[config.mk]
export PLATFORM = asap7
export DESIGN_NAME = param_ram_ctrl
export DESIGN_NICKNAME = d
export VERILOG_FILES = /design/src/rtl/param_ram_ctrl.sv
export SDC_FILE = /design/constraint.sdc
export NUM_CORES = 1
export LEC_CHECK = 0
export ABC_AREA = 1
export BUFFER_PORTS_ARGS = -buffer_cell BUFx4_ASAP7_75t_R
export CORE_UTILIZATION = 45
export CORNER = BC
export CTS_BUF_LIST = BUFx4_ASAP7_75t_R BUFx8_ASAP7_75t_R
export DETAILED_ROUTE_END_ITERATION = 7
export MAX_ROUTING_LAYER = M5
export PLACE_DENSITY_LB_ADDON = 0.3
export SLEW_MARGIN = 20
export SYNTH_ARGS = -nofsm -noshare
export SYNTH_HDL_FRONTEND = slang
export SYNTH_SLANG_ARGS = --single-unit
[constraint.sdc]
# times in ps, capacitances in fF
create_clock -name clock -period 240 [get_ports clock]
set_input_delay 0 -clock clock [delete_from_list [all_inputs] [get_ports clock]]
set_output_delay 0 -clock clock [all_outputs]
set_load 10 [all_outputs]
[src/rtl/param_ram_ctrl.sv]
// Simple-dual-port RAM with registered read, selectable read-during-write
// behaviour and a clear engine that sweeps every word to INIT_VAL.
module param_ram_ctrl #(
    parameter int                DATA_W    = 3,
    parameter int                ADDR_W    = 5,
    parameter int                READ_MODE = 0,
    parameter logic [DATA_W-1:0] INIT_VAL  = '0
) (
    input  logic              clock,
    input  logic              reset_n,
    input  logic              wr_en,
    input  logic [ADDR_W-1:0] wr_addr,
    input  logic [DATA_W-1:0] wr_data,
    input  logic              rd_en,
    input  logic [ADDR_W-1:0] rd_addr,
    output logic [DATA_W-1:0] rd_data,
    output logic              rd_valid,
    input  logic              clear,
    output logic              busy
);
    localparam int DEPTH = 2 ** ADDR_W;

    typedef enum logic {ST_CLEAR, ST_IDLE} state_t;

    state_t            state_reg;
    logic [ADDR_W-1:0] sweep_addr_reg;
    logic [DATA_W-1:0] rd_data_reg;
    logic              rd_valid_reg;
    logic              busy_reg;

    logic [DATA_W-1:0] mem [DEPTH];

    logic              mem_we;
    logic [ADDR_W-1:0] mem_waddr;
    logic [DATA_W-1:0] mem_wdata;
    logic              fwd_hit;

    // The sweep owns the write port while clearing; holding reset keeps the array untouched.
    always_comb begin
        mem_we    = 1'b0;
        mem_waddr = wr_addr;
        mem_wdata = wr_data;
        if (state_reg == ST_CLEAR) begin
            mem_we    = reset_n;
            mem_waddr = sweep_addr_reg;
            mem_wdata = INIT_VAL;
        end else begin
            mem_we    = wr_en;
        end
    end

    generate
        if (READ_MODE == 1) begin : g_new_data
            assign fwd_hit = wr_en && (wr_addr == rd_addr);
        end else begin : g_old_data
            assign fwd_hit = 1'b0;
        end
    endgenerate

    always_ff @(posedge clock) begin
        if (mem_we) begin
            mem[mem_waddr] <= mem_wdata;
        end
    end

    always_ff @(posedge clock or negedge reset_n) begin
        if (!reset_n) begin
            state_reg      <= ST_CLEAR;
            sweep_addr_reg <= '0;
            busy_reg       <= 1'b1;
            rd_data_reg    <= '0;
            rd_valid_reg   <= 1'b0;
        end else begin
            case (state_reg)
                ST_CLEAR: begin
                    rd_valid_reg   <= 1'b0;
                    sweep_addr_reg <= sweep_addr_reg + ADDR_W'(1);
                    if (sweep_addr_reg == ADDR_W'(DEPTH - 1)) begin
                        state_reg <= ST_IDLE;
                        busy_reg  <= 1'b0;
                    end
                end
                ST_IDLE: begin
                    rd_valid_reg <= rd_en;
                    if (rd_en) begin
                        rd_data_reg <= fwd_hit ? wr_data : mem[rd_addr];
                    end
                    if (clear) begin
                        state_reg      <= ST_CLEAR;
                        sweep_addr_reg <= '0;
                        busy_reg       <= 1'b1;
                    end
                end
                default: begin
                    state_reg <= ST_CLEAR;
                end
            endcase
        end
    end

    assign rd_data  = rd_data_reg;
    assign rd_valid = rd_valid_reg;
    assign busy     = busy_reg;

endmodule

# Yosys cells after proc, flatten, opt, wreduce, memory -nomap -nowiden
# Memories as Yosys holds them, arrays and structs flattened. A register that Yosys moved wholly into a read port is not among the register bits.
# Cells that the tools add are included.
# Widths: inputs -> output; s select.
# op_classes
addsub	1
eq_ne	3
n_mux	14
n_bitwise	1
n_reduce_logical	3
# ops
cell	count
$mux 5	2
$pmux 5 s2	1
$mux 1	7
$pmux 1 s2	3
$add 5x1->5 const B	1
$eq 5x5->1 const B	1
$reduce_and 2->1	2
$mux 3	1
$ne 2x1->1 const B	1
$ne 2x2->1 const B	1
$logic_not 1->1	1
$not 1->1	1
# word_totals
register_bits	8
ramBits	96
input_bits	18
output_inout_bits	5
n_memories	1
# memory_table
name	words	word_bits	read_ports	rd_clocked_by_memory_dff	wr	line_no	source
mem	32	3	1	1	1	31	logic [DATA_W-1:0] mem [DEPTH];

# Logic depth before layout (Yosys ltp)
# Gate-level depths: netlist of run 1.
# depth
ltp_word	3
depth_mapped	11

# Least setup slack after synthesis of run 1
# OpenSTA, ideal clock, no wires.
# synth_timing
kind	register to register
startpoint	register state_reg
endpoint	memory mem[28][0]
setup_ps	15.0
t_arrival_ps	201.5
t_required_ps	225.0
path_slack_ps	23.4
stages_incl_launch_ff	10
cell_sequence	DFFASRHQNx1 -> BUFx6f -> NAND2x1 -> OAI21x1 -> INVx2 -> AND3x1 -> BUFx6f -> NAND2x2 -> NOR2x1 -> AO21x2
# synth_between
elab_chain_len	3
word_cells_on_any_way	5
cone_classes	5 x mux
# synth_lines
element	line_no	source
start, declared	25	state_t state_reg;
start signal, assigned	68	state_reg <= ST_CLEAR;
start signal, assigned	79	state_reg <= ST_IDLE;
start signal, assigned	89	state_reg <= ST_CLEAR;
$mux 1	43	if (state_reg == ST_CLEAR) begin
$mux 1	61	if (mem_we) begin
$mux 1 (implied by the code)	62	mem[mem_waddr] <= mem_wdata;
end, declared	31	
# Several ways; a longest one is shown, not always the timed one.

# Worst setup path in the final report of run 1
# layout_timing
startpoint	register state_reg
endpoint	memory mem[17][0]
# The elaborated chain is that of the path after synthesis.

==> run metrics, run 1 <==
status=complete, no violations; Hold WS=7.99 ps; TNS Setup=0 ps; Die Y=15.8 µm; crit path max-delay cell type=DFFASRHQNx1; Setup Skew=4.44 ps; Worst path max stage delay=45 ps; CTS Hold Bufs=26; ANT nets after route=0; commonest non-fill, non-tap cell in the layout=AO21x1; switching share of power=42.1%; area grow syn2layout=8.11%; R2R Path End=mem[17][0]$_DFFE_PP_; Final Hold Vio Count=0; first-pass GRT wire length=2660 µm; dpl ws=11.9 ps; library cells used by synthesis=26; CTS Root Buffer Type=BUFx4; max-cap check violation count=0; Tmin final=229 ps; footprint of the multi-input gates=45.8 µm²; DRT iter0 DRCs=160; Ant. Diodes=0; Synth Register Bits=107; share of cells above drive strength 1=22.1%; clock transition at the registers of the reported paths=24 ps; kind of critical path=flop to flop; drt via density=6.91; # IOs=23; setup violation total in the final timing report=0; total track usage=11.0%; routed via count=5597; Final HPWL DP=1110 µm; cell family with most CP delay=buffers and inverters; Routed M2 length=673 µm; Final Max Tran Viols=0; total core area=185 µm²; critical path capture point=mem[17][0]$_DFFE_PP_; Worst Hold Class=input pin to flop; Synth Instances=662; standard-cell rows=50; setup bufs post-CTS=0; Layout Nets=723; Peak Freq=4360 MHz; hold wc startpoint=clear; CP max FO=14; vias in the first global route=5283; later-pin clock latency in the skew report=52 ps; drt pass-1 iters=4; Clock power frac=10.6%; top cell type by total area after synthesis=DFFHQNx1; worst slew pin tran=102 ps; largest net degree at the start of global routing=48; CTS tree=done; Cell Area, Synth=85.2 µm²; RSZ-0062 raised after global routing=false; number of flip-flops in the largest register=96; CP startpoint=state_reg$_DFF_PN0_; P_sw=1440 µW; H-tree depth=3; gpl congestion=0.660; worst path bufs/invs=4; Crit path depth=10; relative max-transition margin=68.2%; M4 routed WL=116 µm; fillers=952; final WL=1640 µm; critical path launch point type=flop; sequential fraction of the synthesis area=37.7%; setup slack after layout=10.7 ps; synth top area cells=DFFHQNx1 33%, OAI21x1 13%, AO21x1 11%; WL M3=830 µm; Initial Util=46.0%; post-cts resize count=0; Worst setup EP type=flop; PwrDens=37000 nW/µm²; fin crit share=95.5%; DRC Markers=0; Internal Power=1980 µW; die area=248 µm²; leakage power=0.0507 µW; Comb pwr share=48.1%; post-synth top area share=32.8%; total grt overflow=0; Num CTS Buffers=9; crit-path cells=BUFx6f -> INVx4 -> NOR2x1 -> AO21x2 -> INVx2 -> NOR2x2 -> BUFx6f -> NAND2x2 -> NOR2x1 -> AO21x1; clk buf depth=2; FF/Latch Area=32.2 µm²; worst r2r src=state_reg$_DFF_PN0_; Worst VDD drop=9.95 mV; WP data required=290 ps; CTS sink cnt=107; commonest non-fill, non-tap cells in the layout=111 x AO21x1, 96 x DFFHQNx1, 92 x OAI21x1; R2R setup slack=11 ps; DR WL/cell=2.03 µm; Syn Area/Cell=0.129 µm²; Sequential Power Share=41.3%; DIE WIDTH=15.8 µm; PortBufs=22; YS warnings=1; Worst R2R Path Depth=10; Worst EP arrival=280 ps
-- tightest hold or removal path, cell delays in order --
cell and delay (ps):
BUFx2 10, BUFx2 11, BUFx4 16, BUFx2 14, NOR2x1 8, AO21x1 14
-- kinds of logic (layout without fill, tap and decap cells) --
group,after synthesis,count (layout),share of synthesized area [%]
AO/OA/AOI/OAI,274,274,33.7
buffers and inverters,104,142,8.45
flip-flops,107,107,37.7
other,1,11,0.0513
AND/OR/NAND/NOR,176,176,20.1
-- layout make-up --
class | instances | share of cell area (%)
multi-input combinational | 450 | 49.7
sequential | 107 | 34.9
timing repair buffer | 68 | 6.90
tap | 100 | 3.16
inverter | 58 | 2.86
clock buffer | 9 | 0.997
clock inverter | 7 | 0.918
tie | 11 | 0.522
-- worst min path at each step --
stage | endpoint | cells after the start
floorplan | busy$_DFFE_PN1P_ | 0
CTS | state_reg$_DFF_PN0_ | 6
finish | sweep_addr_reg[0]$_DFFE_PN0P_ | 6
global placement | busy$_DFFE_PN1P_ | 1
global route | sweep_addr_reg[0]$_DFFE_PN0P_ | 6
detailed placement | busy$_DFFE_PN1P_ | 1
-- cell usage after synthesis --
master         n
AO21x1       111
DFFHQNx1      96
OAI21x1       92
NOR2x1        67
NAND2x1       64
INVx1         53
AOI21x1       32
BUFx2         29
OA21x2        25
NAND2x2       23
DFFASRHQNx1   11
AND3x1         9
AO21x2         7
BUFx6f         7
AND2x2         6
BUFx3          6
AOI211x1       5
INVx2          4
NOR2x2         4
BUFx12f        3
AND3x2         2
AOI221x1       2
AND3x4         1
BUFx4f         1
INVx4          1
TIEHIx1        1
-- layer usage --
metal / share of wire, % / up-vias / global-route usage, %
M1: - / 2254 / -
M2: 41 / 3108 / 19.7
M3: 51 / 211 / 17.4
M4: 7.1 / 24 / 2.25
M5: 1.3 / 0 / 1.44
M6: 0 / 0 / -
M7: 0 / - / -
-- metrics by stage --
step | power [µW] | utilization [%] | std cells | area, µm²
finish | 3410 | 49.8 | 810 | 92.2
floorplan | 2940 | - | 672 | 85.7
global placement | 3030 | 47.8 | 768 | 88.5
CTS | 3420 | 49.8 | 810 | 92.2
detailed placement | 3050 | 47.8 | 768 | 88.5
global route | 3520 | 49.8 | 810 | 92.2
-- power groups by stage --
stage | clock, µW | combinational (µW) | sequential (µW)
after global placement | 0 | 1590 | 1440
after CTS | 367 | 1640 | 1410
after floorplan | 0 | 1520 | 1420
after detailed placement | 0 | 1610 | 1440
final | 362 | 1640 | 1410
after global routing | 381 | 1710 | 1430
No activity file was read; power rests on OpenSTA's default activity.
==> inputs of run 2 (changes only) <==
Settings changed: ABC_AREA 1 to default.
==> run 2 against run 1 <==
Against the previous run:
- design area fell by 9.1%
- hold slack worse by 2.2 ps
- largest cell class unchanged
- routed wire length shrank 11%
- via count shrank 6.7%
- count of clock-buffer cells in the layout rose by 1
- global-route usage shrank 0.63 points
- setup slack better by 13 ps
- die area shrank 7.7%
- sequential cell count stayed put
- maximum frequency is 6.0% higher
- clock power fell by 1%
- largest power group is now sequential cells
==> run metrics, run 2 <==
commonest non-fill, non-tap cell in the layout=NAND2x1; crit path max-delay cell type=DFFASRHQNx1; Worst Hold Class=input pin to flop; PortBufs=22 (unchanged); Worst EP arrival=257 ps (-23 ps); Final HPWL DP=1030 µm (-7.2%); Worst setup EP type=flop; ys flop type=DFFHQNx1; Top cell by count, worst path=NOR2x1; Ant. Diodes=0 (unchanged); # IOs=23 (unchanged); kind of critical path=flop to flop; Synth Instances=599 (-9.5%); Peak Freq=4630 MHz (+6.0%); H-tree depth=3 (unchanged); CTS tree=done; crit-path cells=BUFx3 -> NOR2x1 -> AO32x1 -> AND3x1 -> NAND2x2 -> NOR2x1 -> AOI21x1; relative max-transition margin=73.6% (+5.4 points); RSZ-0062 raised after global routing=false; later-pin clock latency in the skew report=51 ps (about the same); Setup Skew=3.96 ps (-0.479 ps); gpl congestion=0.600 (-9.1%); total core area=169 µm² (-8.5%); vias in the first global route=4737 (-10%); PwrDens=35900 nW/µm² (-3.1%); Synth Register Bits=107 (unchanged); CTS sink cnt=107 (unchanged); Initial Util=45.9% (-0.13 points); drt pass-1 iters=4 (unchanged); most frequent cell after synthesis=NAND2x1; sequential fraction of the synthesis area=41.4% (+3.6 points); Layout Nets=653 (-9.7%); share of cells above drive strength 1=25.8% (+3.7 points); synth top area cells=DFFHQNx1 36%, NAND2x1 11%, AO21x1 9.2%; standard-cell rows=48 (-4.0%); YS warnings=1 (unchanged); number of flip-flops in the largest register=96 (unchanged); Simple-Gate Fraction of Synth Area=30.4% (+10 points); ANT nets after route=0 (unchanged); DIE WIDTH=15.1 µm (-3.9%); setup bufs post-CTS=0 (unchanged); top cell type by total area after synthesis=DFFHQNx1; clk buf depth=2 (unchanged); Post-synth ARST share=10.3% (unchanged); fin crit share=90.1% (-5.4 points); Final Hold Vio Count=0 (unchanged); routed via count=5221 (-6.7%); max-cap check violation count=0 (unchanged); commonest non-fill, non-tap cells in the layout=101 x NAND2x1, 96 x DFFHQNx1, 82 x AO21x1; clock transition at the registers of the reported paths=23 ps (about the same); CP max FO=10 (-4); total grt overflow=0 (unchanged); Compound-Gate Fraction of Synth Area=20.8% (-13 points); DR WL/cell=1.99 µm (-1.7%); Adder-Cell Fraction of Synth Area=0% (unchanged); area grow syn2layout=7.73%; Num CTS Buffers=9 (unchanged); Tmin final=216 ps (-13.1 ps); die area=229 µm² (-7.7%); drt via density=7.09 (+2.7%); largest net degree at the start of global routing=29 (-40%); final core occ=49.5% (-0.31 points); largest family of logic cells by synthesized area=simple AND/OR/NAND/NOR gates; DRC Markers=0 (unchanged); top cells by count, synth=101 x NAND2x1, 96 x DFFHQNx1, 82 x AO21x1; TNS Setup=0 ps (unchanged); critical path launch point type=flop; first-pass GRT wire length=2320 µm (-13%); final WL=1470 µm (-11%); Die Y=15.1 µm (-3.9%); Final Max Tran Viols=0 (unchanged); library cells used by synthesis=34 (+31%); DRT iter0 DRCs=130 (-19%); Worst path max stage delay=56 ps (+10 ps); total track usage=10.3% (-0.63 points); setup violation total in the final timing report=0 (unchanged); leakage power=0.0515 µW (+1.7%); worst slew pin tran=84.4 ps (-17.4 ps); Hold WS=5.82 ps (-2.16 ps); CTS Root Buffer Type=BUFx4; Cell Area, Synth=77.8 µm² (-8.8%); WP data required=280 ps (-10 ps); Syn Area/Cell=0.130 µm² (+0.80%); status=complete, no violations; Worst VDD drop=6.19 mV (-38%); post-synth top area share=36.0% (+3.2 points); XOR/XNOR share of the synthesized area=0.413% (+0.41 points)
## run 2: cell types whose count changed after synthesis, moves of 21 or more
cell | previous run | this run
AO21x1 | 111 | 82
OA211x2 | 0 | 27
OAI21x1 | 92 | 4
AOI21x1 | 32 | 3
NAND2x2 | 23 | 2
NAND2x1 | 64 | 101
## run 2: logic make-up (layout without fill, tap and decap cells)
| kind of cell | after synthesis | count (layout) |
|---|---|---|
| xor gates and xnor gates | 2 | 2 |
| DFF | 107 | 107 |
| other | 1 | 11 |
| buffers and inverters | 79 | 110 |
| AOI/OAI and AO/OA | 157 | 157 |
| and+or+nand+nor | 253 | 253 |
## run 2: layer usage
layer	up-vias	track usage, %	wire [µm]
M6	0	-	0
M2	2881	18.8	637
M3	230	16.1	719
M4	30	1.71	81
M5	0	1.90	29
M1	2080	-	-
M7	-	-	0
## run 2: path summary, 6_finish.rpt
path	start	endpoint	slack [ps]	cells after the start
max in group asynchronous	reset_n	busy$_DFFE_PN1P_	201	6
setup reg to reg	state_reg$_DFF_PN0_	mem[0][0]$_DFFE_PP_	24	7
min in group asynchronous	reset_n	rd_data[0]$_DFFE_PN0P_	12	6
hold reg to reg	mem[0][2]$_DFFE_PP_	mem[0][2]$_DFFE_PP_	38	1
hold / removal	wr_data[0]	mem[0][0]$_DFFE_PP_	6	4
setup / recovery	state_reg$_DFF_PN0_	mem[0][0]$_DFFE_PP_	24	7
## run 2: final cells by class
| type | count | area (µm²) |
|---|---|---|
| tie cells | 11 | 0.481 |
| clock buffers | 10 | 1.09 |
| multi-input cells | 412 | 40.1 |
| repair buffers | 50 | 4.56 |
| inverters | 44 | 2.06 |
| clock inverters | 6 | 0.481 |
| fillers | 850 | 85.6 |
| well taps | 96 | 2.80 |
| flip-flops and latches | 107 | 32.2 |
## run 2: repair_timing
action                                 in CTS  in global routing
hold buffers                               13                  0
resized for setup                           0                  0
endpoints found under the hold margin      28                  0
## run 2: worst max-delay path, delay by kind of cell, from the launching register on
| family | cells | cell delay, ps |
|---|---|---|
| DFF | 1 | 56 |
| AOI/OAI and AO/OA | 2 | 39 |
| buffers and inverters | 1 | 25 |
| and+or+nand+nor | 4 | 83 |
## run 2: stage by stage
step | std cells | setup WS (ps) | cell area [µm²] | total power (µW)
detailed placement | 707 | 25.4 | 81.2 | 2670
global placement | 707 | 29.3 | 81.2 | 2650
global route | 736 | 13.9 | 83.8 | 3090
CTS | 736 | 24.6 | 83.8 | 3010
floorplan | 609 | 50.1 | 78.2 | 2540
finish | 736 | 23.8 | 83.8 | 3000
## run 2: report_power, final
part	internal (µW)	switching (µW)
Clock	124	233
Combinational	614	562
Sequential	1210	263
==> inputs of run 3 (changes only) <==
==> constraint.sdc (replaced) <==
# times in ps, capacitances in fF
create_clock -name clock -period 240 [get_ports clock]
set_input_delay 48 -clock clock [delete_from_list [all_inputs] [get_ports clock]]
set_output_delay 48 -clock clock [all_outputs]
set_load 10 [all_outputs]
==> run 3 against run 2 <==
Against the previous run:
- final cell count down 1.4%
- hold slack better by 2.7 ps
- sequential power about the same
- register-to-register slack worse by 5 ps
- via count down 1.6%
- sequential share of layout area up 0.36 points
- maximum frequency down 2.4%
- global-route usage up 0.50 points
- sequential cell count unchanged
- largest power group unchanged
- highest routed layer unchanged
==> run metrics, run 3 (synthesis results as in run 2) <==
setup slack after layout=18.4 ps (-5.42 ps); total grt overflow=0 (unchanged); kind of critical path=flop to flop; DIE WIDTH=15.1 µm (unchanged); setup violation total in the final timing report=0 (unchanged); dpl cell area=81.6 µm² (+0.39%); critical path launch point type=flop; post-cts resize count=0 (unchanged); max-cap check violation count=0 (unchanged); Worst setup EP type=flop; Worst EP arrival=265 ps (+8 ps); area grow syn2layout=6.71%; Tmin final=222 ps (+5.42 ps); commonest non-fill, non-tap cells in the layout=101 x NAND2x1, 96 x DFFHQNx1, 82 x AO21x1; dpl ws=20.1 ps (-5.26 ps); R2R Path End=mem[14][0]$_DFFE_PP_; Worst VDD drop=6.65 mV (+7.4%); drt pass-1 iters=4 (unchanged); Placed Cells=710 (+0.42%); CTS tree=done; number of flip-flops in the largest register=96 (unchanged); clock transition at the registers of the reported paths=25 ps (about the same); Worst Hold Class=input pin to async pin; PortBufs=22 (unchanged); Ant. Diodes=0 (unchanged); largest net degree at the start of global routing=29 (unchanged); gpl congestion=0.635 (+5.8%); share of cells above drive strength 1=24.6% (-1.2 points); die area=229 µm² (unchanged); Non-Filler Instances=726 (-1.4%); worst r2r src=state_reg$_DFF_PN0_; standard-cell rows=48 (unchanged); ANT nets after route=0 (unchanged); # IOs=23 (unchanged); status=complete, no violations; first-pass GRT wire length=2430 µm (+4.7%); Layout Nets=643 (-1.5%); Final Hold Vio Count=0 (unchanged); Final HPWL DP=1080 µm (+4.7%); final WL=1520 µm (+3.8%); Worst R2R Path Depth=8 (+1); DRC Markers=0 (unchanged); Hold WS=8.54 ps (+2.71 ps); clk buf depth=2 (unchanged); CTS Hold Bufs=0 (-13); Finished Cell Area=83.0 µm² (-0.94%); DR WL/cell=2.10 µm (+5.2%); relative max-transition margin=73.2% (-0.43 points); Die Y=15.1 µm (unchanged); CP max FO=21 (+11); commonest non-fill, non-tap cell in the layout=NAND2x1; fin crit share=92.3% (+2.3 points); CP startpoint=state_reg$_DFF_PN0_; Num CTS Buffers=9 (unchanged); Initial Util=45.9% (unchanged); leakage power=0.0510 µW (-1.1%); vias in the first global route=4895 (+3.3%); Peak Freq=4510 MHz (-2.4%); DRT iter0 DRCs=144 (+11%); Final Max Tran Viols=0 (unchanged); R2R setup slack=18 ps (-5 ps); later-pin clock latency in the skew report=51 ps (about the same); total track usage=10.8% (+0.50 points); H-tree depth=3 (unchanged); CTS sink cnt=107 (unchanged); CTS Root Buffer Type=BUFx4; drt via density=7.08 (-0.20%); PwrDens=36100 nW/µm² (+0.55%); WP data required=283 ps (+3 ps); Setup Skew=3.80 ps (-0.165 ps); setup bufs post-CTS=0 (unchanged); total core area=169 µm² (unchanged); RSZ-0062 raised after global routing=false; worst slew pin tran=85.7 ps (+1.38 ps); routed via count=5140 (-1.6%); TNS Setup=0 ps (unchanged)
run 3: changes by cell type in the layout (fill, tap and decap cells not counted):
cell    delta
BUFx3      +2
INVx2      +3
BUFx6f     +1
BUFx4      +1
BUFx2     -13
INVx4      -3
BUFx8      -1
run 3: how the worst max path moves through the flow:
stage | end | slack, ps | cells after the start
CTS | mem[0][2]$_DFFE_PP_ | 20 | 7
finish | mem[14][0]$_DFFE_PP_ | 18 | 8
global placement | rd_data[2]$_DFFE_PN0P_ | 23 | 7
floorplan | mem[11][2]$_DFFE_PP_ | 50 | 8
global route | mem[14][0]$_DFFE_PP_ | 10 | 8
detailed placement | mem[14][0]$_DFFE_PP_ | 20 | 8
run 3: worst max-delay path: stages, from the launching register on:
cell and delay, ps:
DFFASRHQNx1 56, INVx3 21, BUFx3 22, AND2x2 17
AOI211x1 8, BUFx3 30, AND2x2 32, NOR2x1 9
AO21x1 12
run 3: where the power goes:
part | internal [µW] | total, µW | switching (µW)
Clock | 111 | 335 | 224
Sequential | 1210 | 1470 | 263
Combinational | 618 | 1180 | 567
Total | 1940 | 2990 | 1060
run 3: per-stage QoR:
step / utilization, % / total power [µW]
6_report: 49.0 / 2990
5_1_grt: 49.0 / 3090
2_1_floorplan: - / 2540
3_3_place_gp: 48.2 / 2670
4_1_cts: 49.0 / 3000
3_5_place_dp: 48.2 / 2680
run 3: final cells by class:
type | count | area (µm²)
well taps | 96 | 2.80
multi-input cells | 412 | 40.1
clock inverters | 6 | 0.394
repair buffers | 40 | 3.94
inverters | 44 | 2.06
clock buffers | 10 | 1.02
flip-flops and latches | 107 | 32.2
fillers | 866 | 86.4
tie cells | 11 | 0.481
run 3: metal layers:
metal / global-route usage, % / wire [µm]
M7: - / 0
M6: - / 0
M5: 1.44 / 22
M4: 2.10 / 94
M3: 17.8 / 788
M2: 18.8 / 617
